$ cat src/rtl/calc_sequencer.sv
`default_nettype none
// ============================================================================
// Module   : calc_sequencer
// Brief    : Steps a word-wide operand/operation register through a program
//            and executes each captured word on an internal accumulator.
// Revision : 1.0 - initial release
// ============================================================================
module calc_sequencer #(
  parameter int ACC_W     = 8,
  parameter int CNT_W     = 4,
  parameter int MAX_INSTR = 15,
  parameter int TIMEOUT   = 15
) (
  input  logic             clk,
  input  logic             rst,
  input  logic             start,
  input  logic             reg_fim,
  input  logic [3:0]       reg_dados,
  input  logic [3:0]       reg_oper,
  output logic             reg_hab,
  output logic             next_word,
  output logic [ACC_W-1:0] acc,
  output logic             carry,
  output logic             busy,
  output logic             done,
  output logic             error,
  output logic [1:0]       error_code,
  output logic [CNT_W-1:0] instr_count
);

  localparam int TMR_W = (TIMEOUT > 1) ? $clog2(TIMEOUT) : 1;
  localparam logic [TMR_W-1:0] c_TMR_LAST  = TMR_W'(TIMEOUT - 1);
  localparam logic [CNT_W-1:0] c_CNT_LAST  = CNT_W'(MAX_INSTR);
  localparam logic [3:0]       c_OP_LOAD   = 4'h0;
  localparam logic [3:0]       c_OP_ADD    = 4'h1;
  localparam logic [3:0]       c_OP_SUB    = 4'h2;
  localparam logic [3:0]       c_OP_AND    = 4'h3;
  localparam logic [3:0]       c_OP_OR     = 4'h4;
  localparam logic [3:0]       c_OP_XOR    = 4'h5;
  localparam logic [3:0]       c_OP_HALT   = 4'hF;
  localparam logic [1:0]       c_ERR_NONE  = 2'b00;
  localparam logic [1:0]       c_ERR_ILLOP = 2'b01;
  localparam logic [1:0]       c_ERR_TMO   = 2'b10;

  typedef enum logic [2:0] {
    S_IDLE    = 3'd0,
    S_ENABLE  = 3'd1,
    S_EXEC    = 3'd2,
    S_RELEASE = 3'd3,
    S_DONE    = 3'd4,
    S_ERROR   = 3'd5
  } state_t;

  state_t           r_state;
  logic             r_hab;
  logic             r_next;
  logic [ACC_W-1:0] r_acc;
  logic             r_carry;
  logic [1:0]       r_err_code;
  logic [CNT_W-1:0] r_cnt;
  logic [TMR_W-1:0] r_timer;
  logic [3:0]       r_oper;
  logic [3:0]       r_dados;

  logic [ACC_W-1:0] w_data;
  logic [ACC_W:0]   w_sum;
  logic [CNT_W-1:0] w_cnt_nxt;
  logic             w_exec_alu;
  logic             w_in_alu;

  assign w_data     = ACC_W'(r_dados);
  assign w_sum      = {1'b0, r_acc} + {1'b0, w_data};
  assign w_cnt_nxt  = r_cnt + CNT_W'(1);
  assign w_exec_alu = (r_oper <= c_OP_XOR);
  // Decoded on the incoming word so next_word lines up with the EXEC cycle.
  assign w_in_alu   = (reg_oper <= c_OP_XOR);

  always_ff @(posedge clk or posedge rst) begin
    if (rst) begin
      r_state    <= S_IDLE;
      r_hab      <= 1'b0;
      r_next     <= 1'b0;
      r_acc      <= '0;
      r_carry    <= 1'b0;
      r_err_code <= c_ERR_NONE;
      r_cnt      <= '0;
      r_timer    <= '0;
      r_oper     <= 4'h0;
      r_dados    <= 4'h0;
    end else begin
      r_next <= 1'b0;
      case (r_state)
        S_IDLE, S_DONE, S_ERROR: begin
          r_hab <= 1'b0;
          if (start) begin
            r_state    <= S_ENABLE;
            r_hab      <= 1'b1;
            r_acc      <= '0;
            r_carry    <= 1'b0;
            r_cnt      <= '0;
            r_timer    <= '0;
            r_err_code <= c_ERR_NONE;
          end
        end
        S_ENABLE: begin
          if (reg_fim) begin
            r_oper  <= reg_oper;
            r_dados <= reg_dados;
            r_timer <= '0;
            r_hab   <= 1'b0;
            r_next  <= w_in_alu;
            r_state <= S_EXEC;
          end else if (r_timer == c_TMR_LAST) begin
            r_timer    <= '0;
            r_hab      <= 1'b0;
            r_err_code <= c_ERR_TMO;
            r_state    <= S_ERROR;
          end else begin
            r_timer <= r_timer + TMR_W'(1);
          end
        end
        S_EXEC: begin
          r_hab <= 1'b0;
          if (w_exec_alu) begin
            r_cnt   <= w_cnt_nxt;
            r_state <= (w_cnt_nxt == c_CNT_LAST) ? S_DONE : S_RELEASE;
            case (r_oper)
              c_OP_LOAD: begin r_acc <= w_data;          r_carry <= 1'b0; end
              c_OP_ADD:  begin {r_carry, r_acc} <= w_sum; end
              c_OP_SUB:  begin r_acc <= r_acc - w_data;  r_carry <= (r_acc < w_data); end
              c_OP_AND:  begin r_acc <= r_acc & w_data;  r_carry <= 1'b0; end
              c_OP_OR:   begin r_acc <= r_acc | w_data;  r_carry <= 1'b0; end
              default:   begin r_acc <= r_acc ^ w_data;  r_carry <= 1'b0; end
            endcase
          end else if (r_oper == c_OP_HALT) begin
            r_cnt   <= w_cnt_nxt;
            r_state <= S_DONE;
          end else begin
            r_err_code <= c_ERR_ILLOP;
            r_state    <= S_ERROR;
          end
        end
        S_RELEASE: begin
          // The operand register drops its flag a cycle after hab falls.
          if (!reg_fim) begin
            r_hab   <= 1'b1;
            r_state <= S_ENABLE;
          end
        end
        default: begin
          r_hab   <= 1'b0;
          r_state <= S_IDLE;
        end
      endcase
    end
  end

  assign reg_hab     = r_hab;
  assign next_word   = r_next;
  assign acc         = r_acc;
  assign carry       = r_carry;
  assign error_code  = r_err_code;
  assign instr_count = r_cnt;
  assign busy        = (r_state == S_ENABLE) || (r_state == S_EXEC) || (r_state == S_RELEASE);
  assign done        = (r_state == S_DONE);
  assign error       = (r_state == S_ERROR);

endmodule
`default_nettype wire

$ cat config.mk
export PLATFORM = asap7
export DESIGN_NAME = calc_sequencer
export DESIGN_NICKNAME = d
export VERILOG_FILES = /design/src/rtl/calc_sequencer.sv
export SDC_FILE = /design/constraint.sdc
export NUM_CORES = 1
export LEC_CHECK = 0
export ABC_AREA = 1
export BUFFER_PORTS_ARGS = -buffer_cell BUFx4_ASAP7_75t_R
export CORE_MARGIN = 0.75
export CORE_UTILIZATION = 60
export CORNER = BC
export DETAILED_ROUTE_END_ITERATION = 10
export HOLD_SLACK_MARGIN = 6.0
export PLACE_DENSITY = 0.92
export SLEW_MARGIN = 40
export SYNTH_ARGS = -nofsm -noshare
export SYNTH_HDL_FRONTEND = slang
export SYNTH_SLANG_ARGS = --single-unit
$ cat constraint.sdc
# times in ps, capacitances in fF
create_clock -name clk -period 375 [get_ports clk]
set_input_delay 37.5 -clock clk [delete_from_list [all_inputs] [get_ports clk]]
set_output_delay 37.5 -clock clk [all_outputs]
set_load 0.5 [all_outputs]
==> results of run 1 <==
-- layout make-up --
| class | count | area share [%] |
|---|---|---|
| clock buffers | 8 | 1.54 |
| inverters | 58 | 6.22 |
| multi-input cells | 209 | 50.3 |
| flip-flops and latches | 32 | 27.2 |
| well taps | 58 | 3.79 |
| tie cells | 32 | 3.14 |
| repair buffers | 33 | 7.75 |
-- metrics by stage --
step	hold WS [ps]	cell area, sq um
final	13.2	44.6
after global routing	13.8	44.6
after detailed placement	39.8	43.9
after CTS	14.7	44.6
after floorplan	38.1	39.7
after global placement	39.8	43.6
-- worst max path at each step --
stage                         to  depth (start not counted)
final                     acc[7]                         11
after global routing      acc[7]                         11
after CTS                 acc[7]                         11
after detailed placement  acc[7]                         11
after global placement    acc[7]                         11
after floorplan           acc[7]                         11
-- power by group --
| group | internal, uW | switching, uW | leakage [uW] | total (uW) |
|---|---|---|---|---|
| sequential | 174 | 75.0 | 0.00343 | 249 |
| combinational | 282 | 390 | 0.0204 | 672 |
| clock | 36.7 | 44.0 | 0.000457 | 80.7 |
| total | 492 | 509 | 0.0242 | 1000 |
-- Yosys cell counts, types with 5 or more instances --
cell type / n
INVx1: 50
XOR2x2: 5
AND3x1: 18
AOI21x1: 17
DFFASRHQNx1: 32
AO21x1: 23
OA21x2: 7
BUFx2: 5
OAI21x1: 23
NOR2x1: 21
NOR2x2: 9
NAND2x1: 35
AND2x2: 11
-- registers in the layout, summed over array words and instances (netlist names) --
| register | flops |
|---|---|
| r_oper | 4 |
| acc | 8 |
| instr_count | 4 |
| next_word | 1 |
| error_code | 2 |
| carry | 1 |
| r_dados | 4 |
| r_state | 3 |
| reg_hab | 1 |
| r_timer | 4 |
-- cell families after synthesis --
group	Yosys count	share of synthesized area [%]
xor gates and xnor gates	9	3.87
DFF	32	31.6
AOI/OAI and AO/OA	80	22.7
adders and majority gates	2	1.06
buffers and inverters	67	9.84
and+or+nand+nor	118	30.8
other	1	0.114
-- cells in the final DEF, fill, tap and decap left out, types with 3 or more instances in the layout --
cell	netlist	layout
AND2x2	11	11
AND3x1	18	18
AO21x1	23	23
AOI21x1	17	17
AOI22x1	3	3
BUFx2	5	7
BUFx4	0	31
DFFASRHQNx1	32	32
INVx1	50	50
INVx2	4	4
NAND2x1	35	35
NAND2x2	4	4
NAND3x1	4	4
NOR2x1	21	21
NOR2x2	9	9
OA21x2	7	7
OAI21x1	23	23
OR3x1	4	4
OR4x1	4	4
TIEHIx1	1	32
XOR2x2	5	5
-- layer usage --
layer | part of all wire [%] | GRT usage [%] | vias up
M7 | 0 | 0 | -
M4 | 11 | 2.30 | 22
M2 | 36 | 24.5 | 1512
M6 | 0 | 0 | 0
M1 | - | - | 1070
M5 | 2.2 | 2.31 | 0
M3 | 50 | 21.5 | 206
==> metrics, run 1 <==
pre-CTS WS=152 ps; placed insts=422; critical path, cell by cell=INVx1 -> NAND2x1 -> FAx1 -> INVx1 -> NAND2x1 -> NAND2x1 -> AOI21x1 -> NAND3x1 -> OAI21x1 -> OAI21x1 -> NAND2x1; Final Hold Vio Count=0; vias post-DR=~2800; Yosys warnings=1; unrepaired setup endpoints after global routing=false; Period Utilization, post-route=61.0%; critical path endpoint category=flop; vias in the first global route=~2700; first-pass GRT wire length=1200 microns; total leakage power=around 0.024 uW; Slowest Stage Delay on Critical Path=a little over 50 ps; routability cong.=~0.58; area share of the leading cell type in the synthesized netlist=31.6%; minimum clock period=229 ps; wire length per cell=1.62 microns; Min-Delay Path Class=input pin to async pin; 1st-iter DRT viols=22; CTS Buf Count=5; critical path class=flop to flop; htree depth=2; worst setup margin=146 ps; Setup Viol. Count Final=0; Worst EP arrival=between 200 and 300 ps; post-synthesis cell count=a little over 300; DRT M2 WL=249 microns; Most common cell on crit path=NAND2x1; number of diodes=0; CP Max Fanout=3; worst skew pair latency=37 ps; Antenna Nets Post-Route=0; Via density=between 6 and 7; Fmax=4.37 GHz; Synth area leader=DFFASRHQNx1; Setup Fix Bufs, Post-CTS=0; DIE WIDTH=9.50 microns; Pwr Density=22500 nW/um^2; post-DP HPWL=571 microns; M3 routed WL=350 microns; Sequential Area=12.1 sq um; CP bufs+invs=2; largest net degree at the start of global routing=14; final core utilization=71.2%; max cap viols=0; sequential share of the synthesized area=a little under a third; Starting Density=between 60 and 70%; synthesis-stage register bit count=32; worst-margin pin slew=about 79 ps; CP top delay family=simple AND/OR/NAND/NOR gates; Req. time, crit path=399 ps; Clk pin slew, worst setup/hold paths=23 ps; FF-to-FF Start=r_dados[0]; R2R Setup Slk=roughly 150 ps; fillers=305; core footprint=62.6 sq um; fin. max-slew vios=0; Setup crit start=r_dados[0]; first drt pass iteration count=3; final WL=695 microns; Port-buffer cells=31; nets=385; Rows=29; post-synthesis instance area=around 38 sq um; Fin Clk Skew=3.54 ps; DR DRC count=0; clock sinks=32; Area Overhead vs Synth=16.1%; Die H=roughly 9.5 microns; Finished Layout Cells=430; Primary FF master, synth=DFFASRHQNx1; critical path startpoint category=flop; VDD IR max=roughly 4.6 mV; number of distinct library cells after synthesis=41; share of post-route cells with drive strength above 1=25.5%; Top-Level Pins=32; GR Util All Layers=a little over a tenth; synth top area cells=DFFASRHQNx1, NAND2x1, OAI21x1; clock buffer depth=2; die area=about 90 sq um; Resize count post-CTS=0; WL M4=79 microns; Pwr Total=1000 uW; area of the multi-input gates=22.4 sq um; Worst slew margin=between 70% and 80%; worst reg2reg endpoint=acc[7]; run status=completed; slowest CP cell=DFFASRHQNx1; grt ovf=0; Post-CTS Hold Buffers=0; cell count of the worst reg-to-reg path=11; setup TNS=0 ps; clk root buf=BUFx2; asr flop ratio synth=between 90% and 100%; Synth Area per Inst=around 0.12 sq um; CTS tree=done
Power figures use the tool's default switching activity.
==> run 2, diff against run 1 <==
--- a/config.mk
+++ b/config.mk
@@ -5,14 +5,14 @@
 export SDC_FILE = /design/constraint.sdc
 export NUM_CORES = 1
 export LEC_CHECK = 0
-export ABC_AREA = 1
+export ABC_AREA = 0
 export BUFFER_PORTS_ARGS = -buffer_cell BUFx4_ASAP7_75t_R
 export CORE_MARGIN = 0.75
-export CORE_UTILIZATION = 60
+export CORE_UTILIZATION = 53
 export CORNER = BC
 export DETAILED_ROUTE_END_ITERATION = 10
 export HOLD_SLACK_MARGIN = 6.0
-export PLACE_DENSITY = 0.92
+export PLACE_DENSITY = 0.87
 export SLEW_MARGIN = 40
 export SYNTH_ARGS = -nofsm -noshare
 export SYNTH_HDL_FRONTEND = slang
==> constraint.sdc (replaced) <==
# times in ps, capacitances in fF
create_clock -name clk -period 190 [get_ports clk]
set_input_delay 19 -clock clk [delete_from_list [all_inputs] [get_ports clk]]
set_output_delay 19 -clock clk [all_outputs]
set_load 0.5 [all_outputs]
==> run 2 against run 1 <==
Against the previous run: the flow now finishes with violations (setup timing); setup slack got worse by 190 ps; critical path depth is 3 lower; global-route usage is 0.68 points lower; largest power group unchanged; power rose by 97%; register-to-register slack worse by 190 ps; sequential share of layout area fell by 1.6 points.
==> metrics, run 2 <==
critical path startpoint category=flop; fin. max-slew vios=0; Fmax=about 4.4 GHz; Worst slew margin=about three quarters; largest net degree at the start of global routing=33; worst-margin pin slew=74.2 ps; Req. time, crit path=~220 ps; nets=between 400 and 500; synth top area cells=DFFASRHQNx1, OA21x2, AO21x1; pre-CTS WS=-37.2 ps; GR Util All Layers=9.74%; M4 Usage GRT=about 2.2%; 1st-iter DRT viols=109; vias in the first global route=around 2800; Final Hold Vio Count=0; die area=95.4 sq um; Yosys warnings=1; Adder-Cell Fraction of Synth Area=2.58%; vias post-DR=2960; Period Utilization, post-route=121%; Worst EP arrival=~250 ps; post-DP HPWL=574 microns; grt ovf=0; CTS tree=done; Comb pwr share=71.0%; sequential power share=20.9%; P_int=1170 uW; busiest grt layer=M2; critical path class=flop to flop; M2 usage=22.0%; clock sinks=32; XOR/XNOR Fraction of Synth Area=roughly 3.5%; run status=finished, violations left; post-synthesis cell count=286; Area Overhead vs Synth=30.6%; first drt pass iteration count=4; unrepaired setup endpoints after global routing=true; VDD IR max=roughly 8.4 mV; Pwr Density=around 42000 nW/um^2; Fin Hold WS=6.83 ps; simple-gate share of the synthesized area=roughly 22%; Min-Delay Path Class=input pin to async pin; Die H=between 9 and 10 microns; Starting Density=54.1%; Antenna Nets Post-Route=0; wire length per cell=1.63 microns; dominant cell by count in the synthesized netlist=INVx1; htree depth=2; post-synthesis instance area=36.2 sq um; Top-Level Pins=32; first-pass GRT wire length=between 1000 and 1500 microns; Synth Area per Inst=0.127 sq um; Fin Clk Skew=3.30 ps; CP Max Fanout=5; CTS Buf Count=5; share of post-route cells with drive strength above 1=between 40 and 50%; DR DRC count=0; Port-buffer cells=31; synthesis-stage register bit count=32; cell count of the worst reg-to-reg path=8; Via density=6.43; asr flop ratio synth=100%; routability cong.=roughly 0.58; DIE WIDTH=9.77 microns; grt M3 use=20.4%; worst reg2reg endpoint=acc[6]; final WL=between 700 and 800 microns; worst skew pair latency=38 ps; core footprint=around 67 sq um; total leakage power=0.0283 uW; number of diodes=0; main combinational cell family by area after synthesis=compound AO/OA/AOI/OAI gates; clock share of power=8.1%; R2R Setup Slk=-39 ps; most common cell after layout, fill and taps aside=BUFx3; area share of the leading cell type in the synthesized netlist=33.5%; Clk pin slew, worst setup/hold paths=approximately 24 ps; failing checks=setup timing; number of distinct library cells after synthesis=38; clock buffer depth=2; Switch Pwr=806 uW; Sw Share=roughly two fifths; most instantiated cells after synthesis=INVx1, DFFASRHQNx1, AO21x1; Rows=30; critical path endpoint category=flop; FF-to-FF Start=acc[0]; Compound-Gate Fraction of Synth Area=29.1%; clk root buf=BUFx2; worst setup margin=-39.3 ps; minimum clock period=between 200 and 250 ps; Synth area leader=DFFASRHQNx1; Setup Viol. Count Final=10; sequential share of the synthesized area=33.5%; most frequent cells in the layout=BUFx3, INVx1, DFFASRHQNx1, TIEHIx1, BUFx4; max cap viols=0; Primary FF master, synth=DFFASRHQNx1; max FFs per register=8
## run 2: cell type report
cell class | instances | area, sq um
Tap cell | 60 | 1.75
Inverter | 38 | 1.74
Timing Repair Buffer | 94 | 8.81
Clock inverter | 1 | 0.0875
Multi-Input combinational cell | 196 | 20.8
Clock buffer | 7 | 0.612
Sequential cell | 32 | 12.1
Tie cell | 32 | 1.40
Fill cell | 363 | 19.6
## run 2: per-layer routing
| layer | vias up | part of all wire, % | wire length (microns) |
|---|---|---|---|
| M7 | - | 0 | 0 |
| M6 | 0 | 0 | 0 |
| M5 | 0 | 2.1 | 16 |
| M4 | 23 | 7.9 | 59 |
| M3 | 167 | 53 | 393 |
| M2 | 1585 | 37 | 279 |
| M1 | 1185 | - | - |
## run 2: how the worst max path moves through the flow
| stage | from | to | slack, ps | cells past startpoint |
|---|---|---|---|---|
| global route | acc[0] | acc[6] | -43 | 8 |
| detailed placement | r_dados[0] | acc[6] | -37 | 9 |
| floorplan | r_dados[1] | acc[6] | -42 | 9 |
| global placement | r_dados[0] | acc[6] | -33 | 9 |
| finish | acc[0] | acc[6] | -39 | 8 |
| CTS | acc[0] | acc[6] | -36 | 8 |
## run 2: repair_timing
| action | 4_1_cts | 5_1_grt |
|---|---|---|
| setup buffers | 5 | 7 |
| hold buffers | 11 | 0 |
| setup endpoints to repair | 11 | 12 |
| gates resized for setup | 2 | 2 |
| hold endpoints to repair | 10 | 0 |
| pin swaps | 9 | 13 |
## run 2: per-stage QoR
stage / power [uW] / TNS [ps] / util [%] / cells / instance area (sq um)
finish: 1980 / -228 / 70.7 / 460 / 47.3
global route: 2050 / -274 / 70.7 / 460 / 47.3
CTS: 1940 / -208 / 69.9 / 455 / 46.8
detailed placement: 1740 / -217 / 66.9 / 432 / 44.8
floorplan: 1430 / -245 / - / 317 / 37.6
global placement: 1720 / -190 / 66.9 / 432 / 44.8
## run 2: power groups by stage
stage	combinational, uW	clock [uW]	sequential [uW]
final	1410	160	413
after global routing	1460	171	418
after CTS	1360	162	411
after detailed placement	1310	0	427
after global placement	1300	0	424
after floorplan	1040	0	386
## run 2: cells by family after synthesis
kind of cell               after synthesis
adders and majority gates                6
and+or+nand+nor                         87
AOI/OAI and AO/OA                       95
xor gates and xnor gates                 8
DFF                                     32
other                                    1
buffers and inverters                   57
## run 2: critical path, cell delays in order (launching register included)
cell and delay (ps):
DFFASRHQNx1 53, NOR2x1 17, FAx1 21, MAJx2 24
MAJx2 24, OR4x1 30, OAI21x1 6, AO32x1 20
OA31x2 19
